### src/rtl/contadores_param_pkg.sv
// Shared definitions for the parametrised pop-counter bank: FSM encoding,
// counter full-scale constant and the channel-index width check.
package contadores_param_pkg;

    typedef enum logic [1:0] {
        COUNT = 2'd0,
        READ  = 2'd1,
        SWEEP = 2'd2
    } state_t;

    function automatic int cnt_max(input int cnt_w);
        return (1 << cnt_w) - 1;
    endfunction

    function automatic bit idx_fits(input int num_ch, input int idx_w);
        return (1 << idx_w) >= num_ch;
    endfunction

endpackage

### src/rtl/contadores_param_pop_counter.sv
// Single-channel pop counter with saturate or wrap at full scale, a sticky
// overflow flag and a synchronous clear that still honours a coincident pop.
module pop_counter
    import contadores_param_pkg::*;
#(
    parameter int CNT_W    = 5,
    parameter int SAT_MODE = 1
) (
    input  logic             clk,
    input  logic             reset_L,
    input  logic             pop,
    input  logic             clr,
    output logic [CNT_W-1:0] count,
    output logic             ovf
);

    localparam logic [CNT_W-1:0] CNT_MAX = CNT_W'(cnt_max(CNT_W));

    // A clear reloads with the pop of the same edge so no strobe is lost.
    always_ff @(posedge clk or negedge reset_L) begin
        if (!reset_L) begin
            count <= '0;
            ovf   <= 1'b0;
        end else if (clr) begin
            count <= CNT_W'(pop);
            ovf   <= 1'b0;
        end else if (pop) begin
            if (count == CNT_MAX) begin
                ovf   <= 1'b1;
                count <= (SAT_MODE != 0) ? CNT_MAX : '0;
            end else begin
                count <= count + 1'b1;
            end
        end
    end

endmodule

### src/rtl/contadores_param.sv
// Pop-counter bank: one counter per FIFO channel, single-channel reads and
// full back-to-back sweeps, all outputs registered.
module contadores_param
    import contadores_param_pkg::*;
#(
    parameter int NUM_CH      = 5,
    parameter int CNT_W       = 5,
    parameter int IDX_W       = 3,
    parameter int SAT_MODE    = 1,
    parameter int CLR_ON_READ = 0
) (
    input  logic              clk,
    input  logic              reset_L,
    input  logic [NUM_CH-1:0] pop,
    input  logic              idle,
    input  logic              req,
    input  logic [IDX_W-1:0]  idx,
    input  logic              req_all,
    output logic              valid,
    output logic [CNT_W-1:0]  data_out,
    output logic [NUM_CH-1:0] ovf,
    output logic              busy
);

    if (!idx_fits(NUM_CH, IDX_W)) begin : g_bad_idx_w
        $error("contadores_param: IDX_W too narrow for NUM_CH");
    end

    state_t             state, next_state;
    logic [IDX_W-1:0]   rd_idx, rd_idx_nxt;
    logic [IDX_W-1:0]   beat, beat_nxt;
    logic [IDX_W-1:0]   sel;
    logic               read_fire;
    logic               valid_nxt, busy_nxt;
    logic [CNT_W-1:0]   rd_data;
    logic [CNT_W-1:0]   counts [NUM_CH];
    logic [NUM_CH-1:0]  clr_vec;

    for (genvar i = 0; i < NUM_CH; i++) begin : g_ch
        pop_counter #(
            .CNT_W    (CNT_W),
            .SAT_MODE (SAT_MODE)
        ) u_cnt (
            .clk     (clk),
            .reset_L (reset_L),
            .pop     (pop[i]),
            .clr     (clr_vec[i]),
            .count   (counts[i]),
            .ovf     (ovf[i])
        );
    end

    always_ff @(posedge clk or negedge reset_L) begin
        if (!reset_L) begin
            state <= COUNT;
        end else begin
            state <= next_state;
        end
    end

    // Requests are only taken in COUNT, so anything arriving mid-read or
    // mid-sweep is dropped rather than queued.
    always_comb begin
        next_state = state;
        rd_idx_nxt = rd_idx;
        beat_nxt   = beat;
        sel        = rd_idx;
        read_fire  = 1'b0;
        valid_nxt  = 1'b0;
        busy_nxt   = 1'b0;
        case (state)
            COUNT: begin
                if (idle && req_all) begin
                    next_state = SWEEP;
                    beat_nxt   = '0;
                end else if (idle && req) begin
                    next_state = READ;
                    rd_idx_nxt = idx;
                end
            end
            READ: begin
                sel        = rd_idx;
                read_fire  = 1'b1;
                valid_nxt  = 1'b1;
                next_state = COUNT;
            end
            SWEEP: begin
                sel       = beat;
                read_fire = 1'b1;
                valid_nxt = 1'b1;
                busy_nxt  = 1'b1;
                beat_nxt  = beat + 1'b1;
                if (beat == IDX_W'(NUM_CH - 1)) begin
                    next_state = COUNT;
                end
            end
            default: next_state = COUNT;
        endcase
    end

    // Out-of-range selections fall through to zero and clear nothing.
    always_comb begin
        rd_data = '0;
        clr_vec = '0;
        for (int i = 0; i < NUM_CH; i++) begin
            if (sel == IDX_W'(i)) begin
                rd_data    = counts[i];
                clr_vec[i] = read_fire && (CLR_ON_READ != 0);
            end
        end
    end

    always_ff @(posedge clk or negedge reset_L) begin
        if (!reset_L) begin
            rd_idx   <= '0;
            beat     <= '0;
            valid    <= 1'b0;
            busy     <= 1'b0;
            data_out <= '0;
        end else begin
            rd_idx <= rd_idx_nxt;
            beat   <= beat_nxt;
            valid  <= valid_nxt;
            busy   <= busy_nxt;
            if (read_fire) begin
                data_out <= rd_data;
            end
        end
    end

endmodule
### config.mk
export PLATFORM = asap7
export DESIGN_NAME = contadores_param
export DESIGN_NICKNAME = d
export VERILOG_FILES = /design/src/rtl/contadores_param_pkg.sv /design/src/rtl/contadores_param_pop_counter.sv /design/src/rtl/contadores_param.sv
export SDC_FILE = /design/constraint.sdc
export NUM_CORES = 1
export LEC_CHECK = 0
export ABC_AREA = 0
export BUFFER_PORTS_ARGS = -buffer_cell BUFx2_ASAP7_75t_R
export CORE_UTILIZATION = 40
export CORNER = WC
export CTS_CLUSTER_SIZE = 14
export DETAILED_ROUTE_END_ITERATION = 8
export HOLD_SLACK_MARGIN = 2.0
export SYNTH_ARGS = -nofsm -noshare
export SYNTH_HDL_FRONTEND = slang
export SYNTH_SLANG_ARGS = --single-unit
export TNS_END_PERCENT = 50
### constraint.sdc
# times in ps, capacitances in fF
create_clock -name clk -period 483 [get_ports clk]
set_input_delay 24.15 -clock clk [delete_from_list [all_inputs] [get_ports clk]]
set_output_delay 24.15 -clock clk [all_outputs]
set_load 1 [all_outputs]
==> metrics <==
Hold Path Class in -> reg; DRT Pass-1 Iters 3; CTS max path bufs 2; Die X 11.7 microns; Placed Cells 405; Routed Antenna Nets 0; Critical Path AT 504 ps; Setup Skew 9.72 ps; Avg Cell Area, Syn 0.134 sq um; non-filler instance count after layout 435; CTS resizes 0; DR WL/cell 1.60 microns; CTS tree done; area leader, netlist DFFASRHQNx1; VDD IR max 2.18 mV; DRC Markers 0; fin crit period 422 ps; multi-input logic area 16.6 sq um; I/O pin count 25; DR vias/cell 6.04; Final period util 87.3%; Leakage 423 nW; Nets 378; Synth warnings 1; vias in the first global route 2,467; wirelength, routed 695 microns; # setup viols final 0; CTS root buffer BUFx2; clk slew on worst S/H paths 63 ps; share of cells above drive strength 1 28.2%; Worst Path Required 565 ps; worst-skew pair later-pin latency 83 ps; Synth Cell Area 37.4 sq um; post-CTS setup buffer count 0; setup_tns 0 ps; Slew HR 52.0%; # hold bufs at CTS 22; Core Region 90.8 sq um; Hold WS 6.63 ps; crit path launch state[0]$_DFFE_PN0P_; most area-consuming cells after synthesis DFFASRHQNx1, INVx1, NAND2x1; row count 35; H-tree levels 2; Die Span Y 11.7 microns; Final Worst Setup Slack 61.3 ps; crit path max fanout 10; RR Endpoint data_out[3]$_DFFE_PN0P_; kind of critical path reg -> reg; die area 136 sq um; GRT Util Overall 6.50%; Antenna diodes 0; RR Startpoint state[0]$_DFFE_PN0P_; pin count of the biggest net entering global routing 24; asr flop ratio synth 100%; Yosys cell types 33; DR iter-0 viols 87; Cells after Synth 279; cells on worst reg2reg path 4; Layout fillers 516; Seq/Total Area, Yosys 45.6%; final slew viol count 0; reg2reg setup slack 61 ps; storage element area 17.1 sq um; unrepaired setup endpoints after global routing no; Most used DFF post-synth DFFASRHQNx1; total clock sinks 45; status finished clean; fmax 2370 MHz; placed instance area 42.1 sq um; pwr dens 7170 nW/um^2; share of Yosys cell area claimed by the top area cell type 45.6%; crit path to data_out[3]$_DFFE_PN0P_; Fin. Hold Viols 0; first-pass GRT wire length 1160 microns; total number of vias 2,629; number of I/O port buffers 24; Overflow after GRT 0; actual slew at the worst max-slew pin 154 ps; max-cap violations 0; Initial Util 41.2%; CP endpoint kind flop; Placer Congestion 0.563; Final Cell Area 44.4 sq um; Synth Register Bits 45; most common cell in the netlist INVx1; HPWL Detailed 523 microns; area grow syn2layout 18.7%; CTS buffer count 5; Post-synth top cells INVx1, DFFASRHQNx1, NAND2x1, AO21x1, OR3x1; DP Worst Slack 68.7 ps; CP startpoint kind flop
per-layer routing:
layer | share of wire [%] | routed length (microns) | GRT usage [%] | vias to the layer above
M5 | 1.9 | 13 | 1.44 | 0
M7 | 0 | 0 | 0 | -
M2 | 43 | 296 | 15.4 | 1467
M1 | - | - | - | 1058
M3 | 50 | 346 | 13.0 | 85
M4 | 5.5 | 38 | 1.77 | 19
M6 | 0 | 0 | 0 | 0
placed cells by master (no fill, tap or decap), types with 2 or more instances in the layout:
cell         count
BUFx2           55
INVx1           51
DFFASRHQNx1     45
TIEHIx1         45
NAND2x1         23
AO21x1          19
OR3x1           18
AND3x1          12
AOI21x1         11
OA21x2          11
OAI21x1         10
AND2x2           8
NOR2x1           7
OA211x2          7
OR4x1            6
OR2x2            6
AND4x1           5
AO32x1           4
OA33x2           3
INVx3            2
OR5x1            2
AO33x2           2
OA31x2           2
sequential cells by signal (all words and copies together) (netlist names):
register,count
valid,1
busy,1
beat,3
g_ch.u_cnt.count,25
state,2
rd_idx,3
g_ch.u_cnt.ovf,5
data_out,5
power by group:
part           switching [mW]  total (mW)  internal [mW]
Clock                  0.0273      0.0420         0.0147
Sequential             0.0170       0.123          0.106
Combinational          0.0754       0.154         0.0781
Total                   0.120       0.318          0.198
per-stage QoR:
step                total power [mW]  utilization, %
CTS                            0.319            48.8
detailed placement             0.275            46.4
finish                         0.318            48.9
global route                   0.331            48.9
global placement               0.275            46.4
floorplan                      0.254               -
worst max-delay path, stage by stage (launching register included):
cell	delay (ps)
DFFASRHQNx1	154
AND3x1	96
NOR2x1	56
OA211x2	60
OA33x2	56
cell type report:
cell class / count / area share, %
multi-input combinational: 163 / 37.3
tie: 45 / 4.43
timing repair buffer: 51 / 8.40
inverter: 54 / 5.48
clock buffer: 6 / 1.21
clock inverter: 1 / 0.197
sequential: 45 / 38.4
tap: 70 / 4.59
cells by family after synthesis:
logic type | synth area share, %
AND/OR/NAND/NOR | 22.0
AO/OA/AOI/OAI | 21.3
buffers and inverters | 10.1
flip-flops | 45.6
XOR/XNOR | 0.857
other | 0.117
worst min-delay path by stage:
| stage | startpoint | to | slack [ps] | cells after the start |
|---|---|---|---|---|
| 2_1_floorplan | reset_L | beat[0]$_DFFE_PN0P_ | -4 | 0 |
| 3_3_place_gp | pop[3] | g_ch[3].u_cnt.count[0]$_DFFE_PN0P_ | 60 | 3 |
| 3_5_place_dp | reset_L | state[1]$_DFFE_PN0P_ | 61 | 1 |
| 4_1_cts | pop[4] | g_ch[4].u_cnt.count[1]$_DFFE_PN0P_ | 5 | 4 |
| 5_1_grt | pop[4] | g_ch[4].u_cnt.count[1]$_DFFE_PN0P_ | 4 | 4 |
| 6_report | pop[4] | g_ch[4].u_cnt.count[1]$_DFFE_PN0P_ | 7 | 4 |
Power figures use the tool's default switching activity.
